Note: the PDK is modified. The flow below ran on IHP SG13G2 with a modified .lib file, in which the cells' delays, pin capacitances and power were randomly rescaled. The results are therefore not those of the original IHP SG13G2. The other PDK files (.lef, .gds, wire RC) are unchanged.

[src/rtl/pipemem_stage_if.sv]
// Data-memory bus between the MEM pipeline stage and the external data memory.
// The stage drives the request side; the memory answers with read data and a one-cycle ack.
interface pipemem_stage_if;
  logic        mem_req;
  logic        mem_we;
  logic [31:0] mem_addr;
  logic [31:0] mem_wdata;
  logic [31:0] mem_rdata;
  logic        mem_ack;

  modport master (
    output mem_req,
    output mem_we,
    output mem_addr,
    output mem_wdata,
    input  mem_rdata,
    input  mem_ack
  );

  modport slave (
    input  mem_req,
    input  mem_we,
    input  mem_addr,
    input  mem_wdata,
    output mem_rdata,
    output mem_ack
  );
endinterface

[src/rtl/pipemem_stage.sv]
// EXE/MEM pipeline register merged with the data-memory req/ack controller.
// The upstream pipeline is held through mstall while a load or store is outstanding.
module pipemem_stage #(
  parameter int TIMEOUT = 16,
  parameter int CW      = 5
) (
  input  logic                 clock,
  input  logic                 reset,
  input  logic                 ewreg,
  input  logic                 em2reg,
  input  logic                 ewmem,
  input  logic [31:0]          ealu,
  input  logic [31:0]          eb,
  input  logic [4:0]           ern,
  pipemem_stage_if.master      mem,
  output logic                 mwreg,
  output logic                 mm2reg,
  output logic [31:0]          malu,
  output logic [31:0]          mmo,
  output logic [4:0]           mrn,
  output logic                 mstall,
  output logic                 merr
);

  typedef enum logic [1:0] {
    ST_IDLE = 2'd0,
    ST_REQ  = 2'd1,
    ST_DONE = 2'd2
  } state_t;

  localparam bit            TO_EN = (TIMEOUT != 0);
  localparam logic [CW-1:0] TLAST = CW'(TIMEOUT - 1);

  state_t        state_r;
  state_t        state_s;
  logic [CW-1:0] cnt_r;
  logic [CW-1:0] cnt_s;
  logic          req_r;
  logic          req_s;
  logic [31:0]   mmo_r;
  logic [31:0]   mmo_s;
  logic          merr_r;
  logic          merr_s;
  logic          capture_s;

  logic          wreg_r;
  logic          m2reg_r;
  logic          wmem_r;
  logic [31:0]   alu_r;
  logic [31:0]   b_r;
  logic [4:0]    rn_r;

  // Next-state, timeout counter, load-data and error-flag logic.
  always_comb begin
    state_s   = state_r;
    cnt_s     = cnt_r;
    mmo_s     = mmo_r;
    merr_s    = merr_r;
    capture_s = 1'b0;
    case (state_r)
      ST_IDLE, ST_DONE: begin
        // Not stalled: a new instruction enters M this edge; DONE may chain straight into REQ.
        capture_s = 1'b1;
        cnt_s     = {CW{1'b0}};
        if (em2reg || ewmem) begin
          state_s = ST_REQ;
        end else begin
          state_s = ST_IDLE;
        end
      end
      ST_REQ: begin
        if (mem.mem_ack) begin
          state_s = ST_DONE;
          if (m2reg_r) begin
            mmo_s = mem.mem_rdata;
          end else begin
            mmo_s = mmo_r;
          end
        end else if (TO_EN && (cnt_r == TLAST)) begin
          // Forced completion: a timed-out load returns zero rather than stale data.
          state_s = ST_DONE;
          merr_s  = 1'b1;
          if (m2reg_r) begin
            mmo_s = 32'h0000_0000;
          end else begin
            mmo_s = mmo_r;
          end
        end else begin
          state_s = ST_REQ;
          cnt_s   = cnt_r + CW'(1);
        end
      end
      default: begin
        state_s   = ST_IDLE;
        cnt_s     = {CW{1'b0}};
        capture_s = 1'b0;
      end
    endcase
    req_s = (state_s == ST_REQ);
  end

  // Controller registers: state, counter, request/stall flag, load data, sticky error.
  always_ff @(posedge clock) begin
    if (reset) begin
      state_r <= ST_IDLE;
      cnt_r   <= {CW{1'b0}};
      req_r   <= 1'b0;
      mmo_r   <= 32'h0000_0000;
      merr_r  <= 1'b0;
    end else begin
      state_r <= state_s;
      cnt_r   <= cnt_s;
      req_r   <= req_s;
      mmo_r   <= mmo_s;
      merr_r  <= merr_s;
    end
  end

  // EXE/MEM pipeline register; frozen while a memory access is outstanding.
  always_ff @(posedge clock) begin
    if (reset) begin
      wreg_r  <= 1'b0;
      m2reg_r <= 1'b0;
      wmem_r  <= 1'b0;
      alu_r   <= 32'h0000_0000;
      b_r     <= 32'h0000_0000;
      rn_r    <= 5'd0;
    end else if (capture_s) begin
      wreg_r  <= ewreg;
      m2reg_r <= em2reg;
      wmem_r  <= ewmem;
      alu_r   <= ealu;
      b_r     <= eb;
      rn_r    <= ern;
    end else begin
      wreg_r  <= wreg_r;
      m2reg_r <= m2reg_r;
      wmem_r  <= wmem_r;
      alu_r   <= alu_r;
      b_r     <= b_r;
      rn_r    <= rn_r;
    end
  end

  assign mem.mem_req   = req_r;
  assign mem.mem_we    = wmem_r;
  assign mem.mem_addr  = alu_r;
  assign mem.mem_wdata = b_r;

  // WB must not commit a load until its data has landed, so the write enable is masked by the stall.
  assign mwreg  = wreg_r & ~req_r;
  assign mm2reg = m2reg_r;
  assign malu   = alu_r;
  assign mmo    = mmo_r;
  assign mrn    = rn_r;
  assign mstall = req_r;
  assign merr   = merr_r;

endmodule
[src/flat_wrapper.sv]
// flat-port wrapper written by rule: the top's interface ports become plain ports
module pipemem_stage_flat 
#(
  parameter int TIMEOUT = 16,
  parameter int CW      = 5
)
  (clock, reset, ewreg, em2reg, ewmem, ealu, eb, ern, mwreg, mm2reg, malu, mmo, mrn, mstall, merr, mem_mem_req, mem_mem_we, mem_mem_addr, mem_mem_wdata, mem_mem_rdata, mem_mem_ack);
  pipemem_stage_if mem_i ();
  input  logic clock;
  input  logic reset;
  input  logic ewreg;
  input  logic em2reg;
  input  logic ewmem;
  input  logic [31:0] ealu;
  input  logic [31:0] eb;
  input  logic [4:0] ern;
  output logic mwreg;
  output logic mm2reg;
  output logic [31:0] malu;
  output logic [31:0] mmo;
  output logic [4:0] mrn;
  output logic mstall;
  output logic merr;
  output wire logic [$bits(mem_i.mem_req)-1:0] mem_mem_req;
  output wire logic [$bits(mem_i.mem_we)-1:0] mem_mem_we;
  output wire logic [$bits(mem_i.mem_addr)-1:0] mem_mem_addr;
  output wire logic [$bits(mem_i.mem_wdata)-1:0] mem_mem_wdata;
  input wire logic [$bits(mem_i.mem_rdata)-1:0] mem_mem_rdata;
  input wire logic [$bits(mem_i.mem_ack)-1:0] mem_mem_ack;
  assign mem_mem_req = mem_i.mem_req;
  assign mem_mem_we = mem_i.mem_we;
  assign mem_mem_addr = mem_i.mem_addr;
  assign mem_mem_wdata = mem_i.mem_wdata;
  assign mem_i.mem_rdata = mem_mem_rdata;
  assign mem_i.mem_ack = mem_mem_ack;
  pipemem_stage #(.TIMEOUT(TIMEOUT), .CW(CW)) u_core (.clock(clock), .reset(reset), .ewreg(ewreg), .em2reg(em2reg), .ewmem(ewmem), .ealu(ealu), .eb(eb), .ern(ern), .mem(mem_i), .mwreg(mwreg), .mm2reg(mm2reg), .malu(malu), .mmo(mmo), .mrn(mrn), .mstall(mstall), .merr(merr));
endmodule
[config.mk]
export PLATFORM = ihp-sg13g2
export DESIGN_NAME = pipemem_stage_flat
export DESIGN_NICKNAME = d
export VERILOG_FILES = /design/src/rtl/pipemem_stage_if.sv /design/src/rtl/pipemem_stage.sv /design/src/flat_wrapper.sv
export SDC_FILE = /design/constraint.sdc
export NUM_CORES = 1
export LEC_CHECK = 0
export BUFFER_PORTS_ARGS = -buffer_cell sg13g2_buf_2
export CORE_MARGIN = 30
export CORE_UTILIZATION = 54
export DETAILED_ROUTE_END_ITERATION = 12
export LIB_FILES = /design/modified/sg13g2_stdcell_typ_1p20V_25C.lib
export PLACE_DENSITY = 0.95
export SLEW_MARGIN = 5
export SYNTH_ARGS = -nofsm -noshare
export SYNTH_HDL_FRONTEND = slang
export SYNTH_SLANG_ARGS = --single-unit
[constraint.sdc]
create_clock -name clock -period 2.7 [get_ports clock]
set_clock_uncertainty 0.2 [all_clocks]
set_input_delay 0.54 -clock clock [delete_from_list [all_inputs] [get_ports clock]]
set_output_delay 0.54 -clock clock [all_outputs]
set_load 0.01 [all_outputs]
[ihp-sg13g2_excerpts/config.mk]
# Excerpt of ihp-sg13g2/config.mk
# A value set with ?= is a default, which the design's own settings replace.
export DONT_USE_CELLS += \
sg13g2_lgcp_1 \
sg13g2_sighold \
sg13g2_slgcp_1 \
sg13g2_dfrbp_2
export IO_PLACER_V ?= Metal2
export IO_PLACER_H ?= Metal3
export CORE_MARGIN ?= 17.5
export PLACE_DENSITY ?= 0.65
export MIN_ROUTING_LAYER    ?= Metal2
export MAX_ROUTING_LAYER    ?= Metal5
[ihp-sg13g2_excerpts/tech.lef]
# Excerpt of ihp-sg13g2/lef/sg13g2_tech.lef
LAYER Metal2
  TYPE ROUTING ;
  DIRECTION VERTICAL ;
  PITCH 0.48 ;
  WIDTH 0.20 ;
END Metal2
LAYER Metal3
  TYPE ROUTING ;
  DIRECTION HORIZONTAL ;
  PITCH 0.42 ;
  WIDTH 0.20 ;
END Metal3
LAYER Metal4
  TYPE ROUTING ;
  DIRECTION VERTICAL ;
  PITCH 0.48 ;
  WIDTH 0.20 ;
END Metal4
LAYER Metal5
  TYPE ROUTING ;
  DIRECTION HORIZONTAL ;
  PITCH 0.42 ;
  WIDTH 0.20 ;
END Metal5
# Excerpt of ihp-sg13g2/lef/sg13g2_stdcell.lef
SITE CoreSite
  CLASS CORE ;
  SIZE 0.48 BY 3.78 ;
END CoreSite
[ihp-sg13g2_excerpts/setRC.tcl]
# Excerpt of ihp-sg13g2/setRC.tcl
# Resistance in kohm and capacitance in pF, per um of wire. Final timing uses extracted values instead.
set_layer_rc -layer Metal2 -resistance 2.53519E-03 -capacitance 1.69121E-04
set_layer_rc -layer Metal3 -resistance 1.54329E-03 -capacitance 1.82832E-04
set_layer_rc -layer Metal4 -resistance 6.31424E-04 -capacitance 1.66454E-04
set_layer_rc -layer Metal5 -resistance 6.84051E-04 -capacitance 8.57431E-05
set_wire_rc -signal -resistance 2.07259E-03 -capacitance 1.73072E-04
set_wire_rc -clock -resistance 2.48603E-03 -capacitance 1.44812E-04
[ihp-sg13g2_excerpts/modified/cells.lib]
/* Modified .lib (not the original IHP SG13G2 values) */
/* An excerpt, not the whole library; the values are the modified ones that the flow read. It holds,
   for a selection of cell families, the type with the most instances after synthesis of run 1. Some
   cells of the worst setup path after synthesis of run 1 are included. Some of that path's arcs
   have their delay table, with only the index points near the path's slews and loads. The other
   tables are samples, cut to their first index points. Everything else is left out. */
/* /design/modified/sg13g2_stdcell_typ_1p20V_25C.lib (modified) */
library (sg13g2_stdcell_typ_1p20V_25C) {
  delay_model : table_lookup;
  capacitive_load_unit (1,pf);
  leakage_power_unit : "1pW";
  time_unit : "1ns";
  voltage_unit : "1V";
  nom_voltage : 1.2;
  power_lut_template (POWER_7x7ds1) {
    variable_1 : input_transition_time;
    variable_2 : total_output_net_capacitance;
  }
  lu_table_template (TIMING_DELAY_7x7ds1) {
    variable_1 : input_net_transition;
    variable_2 : total_output_net_capacitance;
  }
  power_lut_template (passive_POWER_7x1ds1) {
    variable_1 : input_transition_time;
  }
  cell (sg13g2_a21oi_1) {
    area : 9.072;
    cell_leakage_power : 227.809;
    pin (Y) {
      direction : "output";
      function : "!((A1*A2)+B1)";
      timing () {
        related_pin : "A1";
        timing_sense : negative_unate;
        timing_type : combinational;
        cell_rise (TIMING_DELAY_7x7ds1) {
          index_1 ("0.0186, 0.0966, 0.174");
          index_2 ("0.001, 0.0234, 0.039");
          values ( \
            "0.0384664, 0.146536, 0.220364", \
            "0.0595712, 0.173153, 0.247328", \
            "0.071124, 0.195531, 0.270649" \
          );
        }
      }
      internal_power () {
        related_pin : "B1";
        rise_power (POWER_7x7ds1) {
          index_1 ("0.0186, 0.0966");
          index_2 ("0.001, 0.0234");
          values ( \
            "0.00205045, 0.00245955", \
            "0.0019961, 0.00223201" \
          );
        }
      }
    }
    pin (A1) {
      direction : "input";
      capacitance : 0.00313448;
    }
    pin (A2) {
      direction : "input";
      capacitance : 0.00317147;
    }
    pin (B1) {
      direction : "input";
      capacitance : 0.00299342;
    }
  }
  cell (sg13g2_and2_1) {
    area : 9.072;
    cell_leakage_power : 202.287;
    pin (X) {
      direction : "output";
      function : "(A*B)";
      timing () {
        related_pin : "A";
        timing_sense : positive_unate;
        timing_type : combinational;
        cell_rise (TIMING_DELAY_7x7ds1) {
          index_1 ("0.0186, 0.0966, 0.174");
          index_2 ("0.001, 0.0234");
          values ( \
            "0.0603307, 0.122925", \
            "0.0896234, 0.153103", \
            "0.108846, 0.173077" \
          );
        }
      }
    }
    pin (A) {
      direction : "input";
      capacitance : 0.00246628;
    }
    pin (B) {
      direction : "input";
      capacitance : 0.00246004;
    }
  }
  cell (sg13g2_buf_1) {
    area : 7.2576;
    cell_leakage_power : 196.364;
    pin (X) {
      direction : "output";
      function : "A";
    }
    pin (A) {
      direction : "input";
      capacitance : 0.00289714;
    }
  }
  cell (sg13g2_buf_2) {
    area : 9.072;
    pin (X) {
      direction : "output";
      function : "A";
      timing () {
        related_pin : "A";
        timing_sense : positive_unate;
        timing_type : combinational;
        cell_fall (TIMING_DELAY_7x7ds1) {
          index_1 ("0.0186, 0.0966");
          index_2 ("0.001, 0.0468");
          values ( \
            "0.0567744, 0.113988", \
            "0.0905157, 0.148939" \
          );
        }
      }
    }
    pin (A) {
      direction : "input";
      capacitance : 0.00335265;
    }
  }
  cell (sg13g2_buf_8) {
    area : 23.5872;
    pin (X) {
      direction : "output";
      function : "A";
      timing () {
        related_pin : "A";
        timing_sense : positive_unate;
        timing_type : combinational;
        cell_fall (TIMING_DELAY_7x7ds1) {
          index_1 ("0.0186, 0.0966");
          index_2 ("0.001, 0.1872");
          values ( \
            "0.0586279, 0.119583", \
            "0.0931841, 0.155264" \
          );
        }
      }
    }
    pin (A) {
      direction : "input";
      capacitance : 0.0109642;
    }
  }
  cell (sg13g2_dfrbpq_1) {
    area : 48.9888;
    cell_leakage_power : 490.095;
    pin (Q) {
      direction : "output";
      function : "IQ";
      timing () {
        related_pin : "CLK";
        timing_sense : non_unate;
        timing_type : rising_edge;
        cell_fall (TIMING_DELAY_7x7ds1) {
          index_1 ("0.0186, 0.0966, 0.174");
          index_2 ("0.0234, 0.039, 0.0648");
          values ( \
            "0.215392, 0.251043, 0.309885", \
            "0.254259, 0.290051, 0.348862", \
            "0.28027, 0.316024, 0.374816" \
          );
        }
      }
    }
    pin (CLK) {
      direction : "input";
      capacitance : 0.00315744;
      internal_power () {
        rise_power (passive_POWER_7x1ds1) {
          index_1 ("0.0186, 0.0966, 0.174");
          values ( \
            "0.012041, 0.0116199, 0.0116487" \
          );
        }
      }
    }
    pin (D) {
      direction : "input";
      capacitance : 0.00161837;
    }
    pin (RESET_B) {
      direction : "input";
      capacitance : 0.00579879;
    }
    ff (IQ,IQN) {
      clear : "RESET_B'";
      clocked_on : "CLK";
      next_state : "D";
    }
  }
  cell (sg13g2_inv_1) {
    area : 5.4432;
    cell_leakage_power : 68.0435;
    pin (Y) {
      direction : "output";
      function : "!(A)";
      timing () {
        related_pin : "A";
        timing_sense : negative_unate;
        timing_type : combinational;
        cell_rise (TIMING_DELAY_7x7ds1) {
          index_1 ("0.0186, 0.0966");
          index_2 ("0.001, 0.0234");
          values ( \
            "0.0150122, 0.0619747", \
            "0.0290784, 0.0929867" \
          );
        }
      }
    }
    pin (A) {
      direction : "input";
      capacitance : 0.00309685;
    }
  }
  cell (sg13g2_mux2_1) {
    area : 18.144;
    cell_leakage_power : 278.363;
    pin (X) {
      direction : "output";
      function : "(!S*A0)+(S*A1)";
      timing () {
        related_pin : "A0";
        timing_sense : positive_unate;
        timing_type : combinational;
        cell_rise (TIMING_DELAY_7x7ds1) {
          index_1 ("0.0186, 0.0966");
          index_2 ("0.001, 0.0234");
          values ( \
            "0.0793178, 0.150218", \
            "0.114972, 0.186207" \
          );
        }
      }
    }
    pin (A0) {
      direction : "input";
      capacitance : 0.00361472;
    }
    pin (A1) {
      direction : "input";
      capacitance : 0.00374999;
    }
    pin (S) {
      direction : "input";
      capacitance : 0.0065654;
    }
  }
  cell (sg13g2_nand2_1) {
    area : 7.2576;
    cell_leakage_power : 106.432;
    pin (Y) {
      direction : "output";
      function : "!(A*B)";
      timing () {
        related_pin : "A";
        timing_sense : negative_unate;
        timing_type : combinational;
        cell_rise (TIMING_DELAY_7x7ds1) {
          index_1 ("0.0186, 0.0966");
          index_2 ("0.001, 0.0234");
          values ( \
            "0.0129493, 0.0495104", \
            "0.0249122, 0.0738224" \
          );
        }
      }
      internal_power () {
        related_pin : "B";
        rise_power (POWER_7x7ds1) {
          index_1 ("0.0186, 0.0966");
          index_2 ("0.001, 0.0234");
          values ( \
            "0.00264705, 0.00284726", \
            "0.00244003, 0.00266253" \
          );
        }
      }
    }
    pin (A) {
      direction : "input";
      capacitance : 0.00323224;
    }
    pin (B) {
      direction : "input";
      capacitance : 0.00333549;
    }
  }
  cell (sg13g2_nor2b_1) {
    area : 9.072;
    cell_leakage_power : 181.059;
    pin (Y) {
      direction : "output";
      function : "!(A+!B_N)";
      timing () {
        related_pin : "A";
        timing_sense : negative_unate;
        timing_type : combinational;
        cell_rise (TIMING_DELAY_7x7ds1) {
          index_1 ("0.0186, 0.0966");
          index_2 ("0.001, 0.0234");
          values ( \
            "0.0317898, 0.151279", \
            "0.0524287, 0.183024" \
          );
        }
      }
    }
    pin (A) {
      direction : "input";
      capacitance : 0.00309889;
    }
    pin (B_N) {
      direction : "input";
      capacitance : 0.00240189;
    }
  }
  cell (sg13g2_o21ai_1) {
    area : 9.072;
    cell_leakage_power : 121.574;
    pin (Y) {
      direction : "output";
      function : "!((A1+A2)*B1)";
      timing () {
        related_pin : "A1";
        timing_sense : negative_unate;
        timing_type : combinational;
        cell_rise (TIMING_DELAY_7x7ds1) {
          index_1 ("0.0186, 0.0966, 0.174");
          index_2 ("0.001, 0.0234, 0.039");
          values ( \
            "0.0441154, 0.147594, 0.218449", \
            "0.0629299, 0.168981, 0.240024", \
            "0.0751634, 0.187285, 0.258587" \
          );
        }
      }
    }
    pin (A1) {
      direction : "input";
      capacitance : 0.00411329;
    }
    pin (A2) {
      direction : "input";
      capacitance : 0.00407553;
    }
    pin (B1) {
      direction : "input";
      capacitance : 0.00391575;
    }
  }
  cell (sg13g2_or2_1) {
    area : 9.072;
    cell_leakage_power : 116.044;
    pin (X) {
      direction : "output";
      function : "(A+B)";
      timing () {
        related_pin : "A";
        timing_sense : positive_unate;
        timing_type : combinational;
        cell_rise (TIMING_DELAY_7x7ds1) {
          index_1 ("0.0186, 0.0966");
          index_2 ("0.001, 0.0234, 0.039");
          values ( \
            "0.057494, 0.124788, 0.169089", \
            "0.095401, 0.163229, 0.207584" \
          );
        }
      }
    }
    pin (A) {
      direction : "input";
      capacitance : 0.00249344;
    }
    pin (B) {
      direction : "input";
      capacitance : 0.00232009;
    }
  }
  cell (sg13g2_tiehi) {
    area : 7.2576;
    cell_leakage_power : 73.7439;
    pin (L_HI) {
      direction : "output";
      function : "1";
    }
  }
}
(results with the modified .lib)
## After elaboration in Yosys (flattened, before gate mapping)

Index checks and enable logic that the tools add are counted.

| operators by class | value |
|---|---|
| mux-type cells | 9 |
| reduce and logical (&&, ||, !) cells | 8 |
| equality and inequality tests | 4 |
| shift operators | 0 |
| add/sub/neg operators | 1 |
| $mul | 0 |
| magnitude comparators | 0 |
| bitwise logic cells | 5 |
| div/mod/pow operators | 0 |

Operators by type and width:

| operator | number |
|---|---|
| $mux W32 | 4 |
| $reduce_and A3 Y1 | 2 |
| $add A5 B1 Y5 const B | 1 |
| $eq A5 B4 Y1 const B | 1 |
| $eq A2 B1 Y1 const B | 2 |
| $mux W2 | 2 |
| $not A1 Y1 | 4 |
| $pmux W2 S2 | 1 |
| $reduce_or A2 Y1 | 2 |
| $eq A2 B2 Y1 const B | 1 |
| $logic_not A2 Y1 | 1 |
| $mux W1 | 2 |
| $reduce_and A2 Y1 | 1 |
| $reduce_bool A2 Y1 | 1 |
| $and A1 B1 Y1 | 1 |
| $logic_or A1 B1 Y1 | 1 |

| storage, ports and cells | value |
|---|---|
| bits in latches | 0 |
| logic and storage cells | 38 |
| bits of input ports | 107 |
| memories kept | 0 |
| register bits after elaboration | 113 |
| RAM bits | 0 |
| bits in read-only memories | 0 |
| output and inout bits | 139 |

## Depth between registers and ports, before layout

Gate-level depths: netlist of run 1.

| logic depth | value |
|---|---|
| depth in word-level cells | 5 |
| mapped depth | 6 |
| gate-level depth less buffers | 3 |

## Worst setup path after synthesis of run 1

No wires, ideal clock.

| timing | value |
|---|---|
| kind | reg2out |
| start point | register u_core.state_r[0] (netlist name) |
| end point | output port mwreg |
| buffers on the path | 3 |
| setup slack | 1.370 ns |
| arrival time | 0.590 ns |
| required time | 1.960 ns |
| cell stages (with the launch flop) | 5 |
| cells stage by stage | dfrbpq_1 -> buf_8 -> buf_2 -> buf_2 -> nor2b_1 |

RTL lines:

| element | RTL line | source |
|---|---|---|
| end: declaration | flat_wrapper.sv:17 | `output logic mwreg;` |

## The excerpt's cells in the synthesized netlist of run 1

Cells by type:

| library cell | number | area of all instances (µm²) |
|---|---|---|
| dfrbpq_1 | 112 | 5486.7 |
| nand2_1 | 105 | 762.0 |
| a21oi_1 | 79 | 716.7 |
| buf_1 | 54 | 391.9 |
| nor2b_1 | 37 | 335.7 |
| inv_1 | 35 | 190.5 |
| o21ai_1 | 34 | 308.4 |
| mux2_1 | 32 | 580.6 |
| buf_2 | 23 | 208.7 |
| and2_1 | 3 | 27.2 |
| buf_8 | 2 | 47.2 |
| or2_1 | 1 | 9.1 |
| tiehi | 1 | 7.3 |
| types not in the excerpt (11) | 124 | 1418.9 |
| total | 642 | 10490.9 |

## Worst setup path after synthesis of run 1, arc by arc

No wires, ideal clock.

| start of the path | value |
|---|---|
| kind | reg2out |
| launch clock arrival | 0.0000 ns |

Arcs:

| library cell | pins | edges | slew at the input (ns) | output load (pF) | arc delay (ns) |
|---|---|---|---|---|---|
| dfrbpq_1 | CLK to Q | rise to fall | 0.0000 | 0.0236 | 0.2067 |
| buf_8 | A to X | fall to fall | 0.0818 | 0.0154 | 0.0914 |
| buf_2 | A to X | fall to fall | 0.0219 | 0.0272 | 0.0910 |
| buf_2 | A to X | fall to fall | 0.0499 | 0.0317 | 0.1090 |
| nor2b_1 | A to Y | fall to rise | 0.0564 | 0.0100 | 0.0920 |

| end of the path | value |
|---|---|
| arrival time | 0.5900 ns |
| required time | 1.9600 ns |
| setup slack | 1.3700 ns |

(results with the modified .lib)
==> impl_metrics.py, run 1 <==
metrics = {
    "worst_setup_path": {
        "cpPeakStageDelay_ns": 0.25,
        "path_class": "flip-flop to output port",
        "arrival_ns": 1.04,
        "cp_slowest_cell": "dfrbpq_1",
        "path_common_cell": "buf_1",
        "crit_chain": "buf_1 -> buf_1 -> buf_2",
        "start_kind": "flip-flop",
        "worst_setup_path_end_kind": "output port",
        "critPathMaxFanout": 8,
        "critPathRequiredTime_ns": 1.96,
    },
    "pwr": {
        "ir_worst_vdd_mv": 5.48,
        "combPwrFrac": 0.100,
        "pwr_density_cell_mw_per_mm2": 355,
        "power_frac_clock": 0.372,
        "seqPwrFrac": 0.528,
        "p_switching_mw": 0.791,
        "p_int_mw": 4.16,
        "switching_share": 0.160,
        "leakagePower_nw": 553,
    },
    "clock_tree": {
        "cts_sinks": 112,
        "cts_tree": "built",
        "insertion_delay_ns": 0.30,
        "ctsHoldBuffers": 0,
        "clk_pin_slew_ns": 0.03,
        "clockBufferDepth": 2,
        "cts_buffers": 17,
        "ctsResizeCount": 0,
        "cts_setup_buffers": 0,
        "clockRootBuffer": "buf_8",
        "cts_max_level": 4,
    },
    "sta": {
        "post-route-period-util": 0.661,
        "setup_viol": 0,
        "max_freq_ghz": 0.561,
        "slew_headroom": 0.884,
        "tightest_slew_ns": 0.292,
        "final_max_slew_viol_count": 0,
        "drv_fanout": 1,
        "period_needed_ns": 1.78,
        "hold_viol": 0,
        "rsz0062_at_grt": "no",
        "fin_tns_setup_ns": 0,
        "hold_ws_ns": 0.0808,
    },
    "detailed_routing": {
        "drt_iter0_drc": 429,
        "vias": 5273,
        "ant_nets": 0,
        "wl_per_cell_um": 28.0,
        "dr.pass1.iters": 5,
        "routed_via_density": 5.30,
        "wirelength_mm": 27.9,
        "drc": 0,
    },
    "final_layout": {
        "fin_area_mm2": 0.0139,
        "diodes": 0,
        "final_nets": 1104,
        "post_route_cells_drive_above_1_share": 0.293,
        "final_cells": 995,
        "syn_to_final_growth_pct": 32.8,
    },
    "worst_hold_path": {
        "min_path_type": "flip-flop to flip-flop",
    },
    "placement": {
        "gp_congestion": 0.602,
        "place_area_mm2": 0.0132,
        "dp_cells": 978,
        "dpl.hpwl_mm": 23.0,
        "port-buffer-count": 245,
    },
    "yosys": {
        "ys_seq_elements": 112,
        "yosys.area_share.simple": 0.187,
        "synth_xor_xnor_area_share": 0,
        "yosysTopAreaCell": "dfrbpq_1",
        "synth_seq_area_share": 0.523,
        "synthFlopType": "dfrbpq_1",
        "yosys_warnings": 1,
        "synthMuxAreaShare": 0.0553,
        "ys_types": 24,
        "synth_top_area_share": 0.523,
        "synth_area_leaders": "dfrbpq_1, nand2_1, a21oi_1",
        "synth_comb_area_leader": "simple AND/OR/NAND/NOR gates",
        "yosysMostFrequentCell": "dfrbpq_1",
        "synth_compound_area_frac": 0.139,
        "syn_inst": 642,
        "syn_area_mm2": 0.0105,
        "synthTopCellsByCount": "dfrbpq_1, nand2_1, a21oi_1",
        "syn_avg_cell_area_um2": 16.3,
    },
    "floorplan": {
        "row_count": 36,
        "die_h_um": 199,
        "die_w_um": 199,
        "nWellTaps": 0,
        "pin_count": 246,
        "die_area_mm2": 0.0398,
        "core_area_mm2": 0.0189,
        "start_util": 0.556,
    },
    "outcome": {
        "run_status": "complete, but fails checks",
        "violations": "max-fanout violations",
    },
    "grt": {
        "grt_pass1_wl_mm": 39.9,
        "grt_pass1_vias": 5198,
        "grt_overflow": 0,
        "grt_max_degree": 17,
        "antenna_found_initial": 0,
        "track_usage": 0.0907,
    },
    "job": {
        "max_cap_viol_count": 0,
    },
}
-- worst paths after layout --
| path | from | cells past startpoint | endpoint | slack (ns) |
|---|---|---|---|---|
| max | u_core.state_r[0] | 3 | mem_mem_req | 0.92 |
| min | u_core.mem.mem_wdata[22] | 2 | u_core.mem.mem_wdata[22] | 0.08 |
| max reg2reg | u_core.state_r[0] | 7 | u_core.malu[30] | 1.14 |
| min reg2reg | u_core.mem.mem_wdata[22] | 2 | u_core.mem.mem_wdata[22] | 0.08 |
-- cells by family (layout without fill, tap and decap cells) --
group,Yosys count,in the layout
compound gates,143,143
other cells,1,112
flops,112,112
mux,32,32
simple gates,236,236
buf+inv,118,360
-- layout make-up --
type                       count  area (um^2)
sequential                   112         5490
fill                         838         4950
multi-input combinational    411         4010
timing repair buffer         308         2680
tie                          112          813
clock buffer                  17          749
inverter                      35          191
-- placed cells by master (no fill, tap or decap) --
cell / netlist / routed
buf_2: 23 / 245
dfrbpq_1: 112 / 112
tiehi: 1 / 112
nand2_1: 105 / 105
a21oi_1: 79 / 79
nand2b_1: 74 / 74
buf_1: 54 / 63
nor2b_1: 37 / 37
inv_1: 35 / 35
o21ai_1: 34 / 34
mux2_1: 32 / 32
a21oi_2: 30 / 30
buf_16: 3 / 16
nor3_1: 6 / 6
nand3b_1: 3 / 3
and2_1: 3 / 3
nor2_1: 3 / 3
and4_1: 1 / 1
or2_1: 1 / 1
nand4_1: 1 / 1
nand3_1: 1 / 1
and3_1: 1 / 1
buf_8: 2 / 1
-- metrics by stage --
step                total power, mW  utilization  setup WS [ns]
floorplan                      2.89            -           1.37
global placement               3.10        0.698           1.07
detailed placement             3.12        0.698           1.04
CTS                            4.97        0.738          0.884
global route                   5.07        0.738          0.800
finish                         4.95        0.738          0.916
-- sequential cells by signal (all words and copies together), names as in the netlist --
signal                cells
u_core.cnt_r              5
u_core.state_r            2
u_core.malu              32
u_core.merr               1
u_core.mem.mem_we         1
u_core.mmo               32
u_core.mm2reg             1
u_core.mem.mem_wdata     32
u_core.mrn                5
u_core.wreg_r             1
-- power by group through the flow --
stage	Combinational [mW]	Clock, mW	Sequential (mW)
3_3_place_gp	0.474	0	2.63
5_1_grt	0.532	1.92	2.62
3_5_place_dp	0.487	0	2.63
4_1_cts	0.492	1.86	2.61
6_report	0.494	1.84	2.61
2_1_floorplan	0.258	0	2.64
-- critical path: cells and delay by family, from the launching register on --
family	cells	cell delay, ns
buf+inv	3	0.49
flops	1	0.25
-- layer usage --
layer / wire length, um / up-vias / GRT usage / part of all wire
Metal2: 14800 / 2398 / 0.233 / 0.53
Metal5: 0 / - / 0 / 0
Metal4: 862 / 2 / 0.000892 / 0.031
Metal3: 12300 / 155 / 0.139 / 0.44
Metal1: - / 2718 / - / -
Power figures use the tool's default switching activity.
==> run 2: changes to the inputs <==
Settings changed: CORE_UTILIZATION 54 to 51, PLACE_DENSITY 0.95 to 0.92.
Clock period 2.7 ns to 1.7 ns, I/O delays scaled along.
(results with the modified .lib)
==> run 2 against run 1 <==
The run still ends with max-fanout violations unresolved. Worst setup slack lost 0.72 ns. Clock-buffer cell count is the same. First-iteration DRC count grew 49%. Sequential cell count is the same. Power grew 64%. Clock power grew 63%. Worst hold slack lost 0.022 ns. Critical path depth is the same. Utilization grew 2.4 points. Final cell count grew 8.0%. Largest cell class unchanged.
==> impl_metrics.py, run 2 (same netlist as run 1, synthesis figures left out) <==
metrics = {
    "outcome": {
        "run_status": "complete, but fails checks",
        "violations": "max-fanout violations",
    },
    "grt": {
        "grt_use_metal3": 0.149,
        "top_usage_layer": "Metal2",
        "metal4_usage": 0.0106,
        "antenna_found_initial": 0,
        "grt_pass1_wl_mm": 47.3,
        "grt_overflow": 0,
        "grt_max_degree": 17,
        "grt_pass1_vias": 5792,
        "track_usage": 0.105,
        "grtUsagemetal2": 0.275,
    },
    "floorplan": {
        "start_util": 0.524,
        "core_area_mm2": 0.0200,
        "pin_count": 246,
        "die_w_um": 203,
        "row_count": 37,
        "die_area_mm2": 0.0414,
        "die_h_um": 203,
        "nWellTaps": 0,
    },
    "final_layout": {
        "layout_commonest_cell": "buf_2",
        "final_cell_mix": "buf_2, dfrbpq_1, tiehi",
        "final_nets": 1184,
        "post_route_cells_drive_above_1_share": 0.281,
        "syn_to_final_growth_pct": 45.2,
        "final_cells": 1075,
        "diodes": 0,
        "fin_area_mm2": 0.0152,
    },
    "job": {
        "max_cap_viol_count": 0,
    },
    "detailed_routing": {
        "wirelength_mm": 33.4,
        "vias": 5978,
        "routed_via_density": 5.56,
        "drc": 0,
        "wl_per_cell_um": 31.1,
        "dr.pass1.iters": 4,
        "drt_iter0_drc": 639,
        "ant_nets": 0,
    },
    "placement": {
        "gp_congestion": 0.637,
        "dpl.hpwl_mm": 22.3,
        "dp_cells": 986,
        "place_area_mm2": 0.0133,
        "port-buffer-count": 245,
    },
    "sta": {
        "tightest_slew_ns": 0.266,
        "period_needed_ns": 1.50,
        "hold_viol": 0,
        "drv_fanout": 1,
        "fin_tns_setup_ns": 0,
        "rsz0062_at_grt": "no",
        "max_freq_ghz": 0.666,
        "final_max_slew_viol_count": 0,
        "setup_viol": 0,
        "post-route-period-util": 0.884,
        "slew_headroom": 0.894,
        "hold_ws_ns": 0.0583,
    },
    "clock_tree": {
        "ctsHoldBuffers": 71,
        "clockBufferDepth": 2,
        "insertion_delay_ns": 0.31,
        "cts_tree": "built",
        "cts_sinks": 112,
        "cts_buffers": 17,
        "clockRootBuffer": "buf_8",
        "cts_max_level": 4,
        "ctsResizeCount": 0,
        "clk_pin_slew_ns": 0.03,
        "cts_setup_buffers": 0,
    },
    "worst_setup_path": {
        "arrival_ns": 0.96,
        "path_common_cell": "buf_1",
        "critPathMaxFanout": 7,
        "start_kind": "flip-flop",
        "crit_chain": "buf_1 -> buf_1 -> buf_2",
        "critPathRequiredTime_ns": 1.16,
        "worst_setup_path_end_kind": "output port",
        "cpPeakStageDelay_ns": 0.25,
        "path_class": "flip-flop to output port",
        "cp_slowest_cell": "dfrbpq_1",
    },
    "pwr": {
        "ir_worst_vdd_mv": 10.2,
        "leakagePower_nw": 604,
        "pwr_density_cell_mw_per_mm2": 534,
    },
    "worst_hold_path": {
        "min_path_type": "primary input to flip-flop",
    },
}
run 2: cell type report:
cell class / count / area, um^2
multi-input combinational: 411 / 4010
timing repair buffer: 388 / 3990
fill: 786 / 4770
sequential: 112 / 5490
inverter: 35 / 191
tie: 112 / 813
clock buffer: 17 / 749
run 2: stage by stage:
step                total power, mW  setup WS [ns]  utilization
floorplan                      4.60          0.570            -
finish                         8.13          0.197        0.762
detailed placement             4.97          0.381        0.665
global placement               4.95          0.413        0.665
global route                   8.33          0.144        0.762
CTS                            8.05          0.205        0.761
run 2: per-layer routing:
metal   part of all wire  routed length [um]
Metal5                 0                   0
Metal4             0.082                2740
Metal3              0.40               13400
Metal2              0.52               17300
run 2: path summary, 6_finish.rpt:
| check | start | end | slack (ns) | depth (start not counted) |
|---|---|---|---|---|
| max | u_core.state_r[0] | mstall | 0.20 | 3 |
| min | reset | u_core.mmo[15] | 0.06 | 2 |
| max reg2reg | u_core.state_r[0] | u_core.malu[30] | 0.36 | 6 |
| min reg2reg | u_core.wreg_r | u_core.wreg_r | 0.08 | 2 |
run 2: power by group:
group          internal (mW)  switching, mW
Combinational          0.569          0.419
Sequential              4.08         0.0805
Clock                   2.11          0.877
Total                   6.76           1.38
run 2: critical path: cells and delay by family (launching register included):
| family | cells | cell delay, ns |
|---|---|---|
| buffers and inverters | 3 | 0.41 |
| DFF | 1 | 0.25 |
==> run 3: changes to the inputs <==
Settings changed: MAX_ROUTING_LAYER set to Metal4.
(results with the modified .lib)
==> run 3 against run 2 <==
The flow still finishes with violations (max-fanout violations). Combinational power about the same. Register-to-register slack lost 0.03 ns. Final cell count did not move. Power about the same. Routed wire length is essentially flat. First-iteration DRC count fell by 17%. Worst hold slack better by 0.00080 ns. Global-route usage rose by 4.0 points. Critical path depth is the same. Sequential share of layout area is the same. Sequential cell count unchanged. Largest cell class unchanged.
==> impl_metrics.py, run 3 (same netlist as run 1, synthesis figures left out) <==
metrics = {
    "sta": {
        "slew_headroom": 0.891,
        "rsz0062_at_grt": "no",
        "tightest_slew_ns": 0.272,
        "max_freq_ghz": 0.669,
        "post-route-period-util": 0.879,
        "drv_fanout": 1,
        "fin_tns_setup_ns": 0,
        "setup_viol": 0,
        "final_max_slew_viol_count": 0,
        "period_needed_ns": 1.49,
        "hold_viol": 0,
    },
    "detailed_routing": {
        "drc": 0,
        "wirelength_mm": 33.4,
        "wl_per_cell_um": 31.1,
        "wl_metal3_mm": 13.5,
        "ant_nets": 0,
        "drt_iter0_drc": 528,
        "wl_metal4_mm": 2.78,
        "vias": 5950,
        "dr.pass1.iters": 4,
        "routed_via_density": 5.53,
        "metal2_length_mm": 17.2,
    },
    "clock_tree": {
        "clockBufferDepth": 2,
        "cts_buffers": 17,
        "clockRootBuffer": "buf_8",
        "insertion_delay_ns": 0.30,
        "cts_max_level": 4,
        "cts_setup_buffers": 0,
        "cts_sinks": 112,
        "cts_tree": "built",
        "clk_pin_slew_ns": 0.03,
    },
    "placement": {
        "dpl.hpwl_mm": 22.3,
        "port-buffer-count": 245,
        "gp_congestion": 0.804,
    },
    "pwr": {
        "ir_worst_vdd_mv": 10.2,
        "pwr_density_cell_mw_per_mm2": 534,
        "power_mw": 8.14,
        "leakagePower_nw": 604,
    },
    "floorplan": {
        "die_w_um": 203,
        "row_count": 37,
        "die_h_um": 203,
        "die_area_mm2": 0.0414,
        "nWellTaps": 0,
        "core_area_mm2": 0.0200,
        "start_util": 0.524,
        "pin_count": 246,
    },
    "final_layout": {
        "layout_commonest_cell": "buf_2",
        "final_core_util": 0.762,
        "syn_to_final_growth_pct": 45.2,
        "post_route_cells_drive_above_1_share": 0.281,
        "final_cell_mix": "buf_2, dfrbpq_1, tiehi",
        "final_nets": 1184,
        "diodes": 0,
    },
    "worst_setup_path": {
        "rrSetupSlack_ns": 0.33,
        "critPathMaxFanout": 7,
        "ff2ff_path_depth": 6,
        "critPathRequiredTime_ns": 1.16,
        "arrival_ns": 0.95,
        "start_kind": "flip-flop",
        "path_class": "flip-flop to output port",
        "worst_setup_path_end_kind": "output port",
        "worstReg2RegEnd": "u_core.malu[29]",
        "r2r-start": "u_core.state_r[0]",
    },
    "grt": {
        "antenna_found_initial": 0,
        "grt_overflow": 0,
        "grt_pass1_vias": 5808,
        "track_usage": 0.145,
        "grt_pass1_wl_mm": 47.6,
        "grt_max_degree": 17,
    },
    "worst_hold_path": {
        "whs_path_depth": 2,
        "min_from": "reset",
        "min_path_type": "primary input to flip-flop",
        "holdPathEnd": "u_core.mmo[15]",
    },
    "outcome": {
        "run_status": "complete, but fails checks",
        "violations": "max-fanout violations",
    },
    "job": {
        "max_cap_viol_count": 0,
    },
}
==> run 3: repair_timing <==
action                                 in CTS  in global routing
endpoints found under the hold margin      71                  1
gates resized for setup                     0                  0
hold buffers                               71                  1
==> run 3: cell type report <==
cell class | count | area (um^2)
Clock buffer | 17 | 749
Fill cell | 786 | 4770
Inverter | 35 | 191
Multi-Input combinational cell | 411 | 4010
Sequential cell | 112 | 5490
Tie cell | 112 | 813
Timing Repair Buffer | 388 | 3990
==> run 3: worst max path at each step <==
stage          slack, ns  depth (start not counted)              to         startpoint
6_report            0.21                          3          mstall  u_core.state_r[0]
5_1_grt             0.14                          3          mstall  u_core.state_r[0]
4_1_cts             0.20                          3     mem_mem_req  u_core.state_r[0]
3_3_place_gp        0.41                          7   u_core.mmo[2]        mem_mem_ack
2_1_floorplan       0.57                          4           mwreg  u_core.state_r[0]
3_5_place_dp        0.38                          7  u_core.mmo[10]        mem_mem_ack
==> run 3: through the flow <==
stage / hold slack (ns) / setup slack [ns] / cells / instance area (um^2)
3_5_place_dp: 0.0698 / 0.381 / 986 / 13300
5_1_grt: 0.0509 / 0.143 / 1075 / 15200
2_1_floorplan: 0.0567 / 0.570 / 753 / 11300
4_1_cts: 0.00223 / 0.205 / 1074 / 15200
3_3_place_gp: 0.0636 / 0.413 / 986 / 13300
6_report: 0.0591 / 0.206 / 1075 / 15200
==> run 3: worst max-delay path, stage by stage (launching register included) <==
cell,delay [ns]
dfrbpq_1,0.25
buf_1,0.16
buf_1,0.14
buf_2,0.10
==> run 3: metal layers <==
layer	part of all wire	GRT usage
Metal5	0	-
Metal4	0.083	0.0115
Metal3	0.40	0.150
Metal2	0.51	0.272
==> run 3: report_power, final <==
part / switching [mW] / internal [mW]
sequential: 0.0802 / 4.08
clock: 0.881 / 2.11
combinational: 0.418 / 0.569
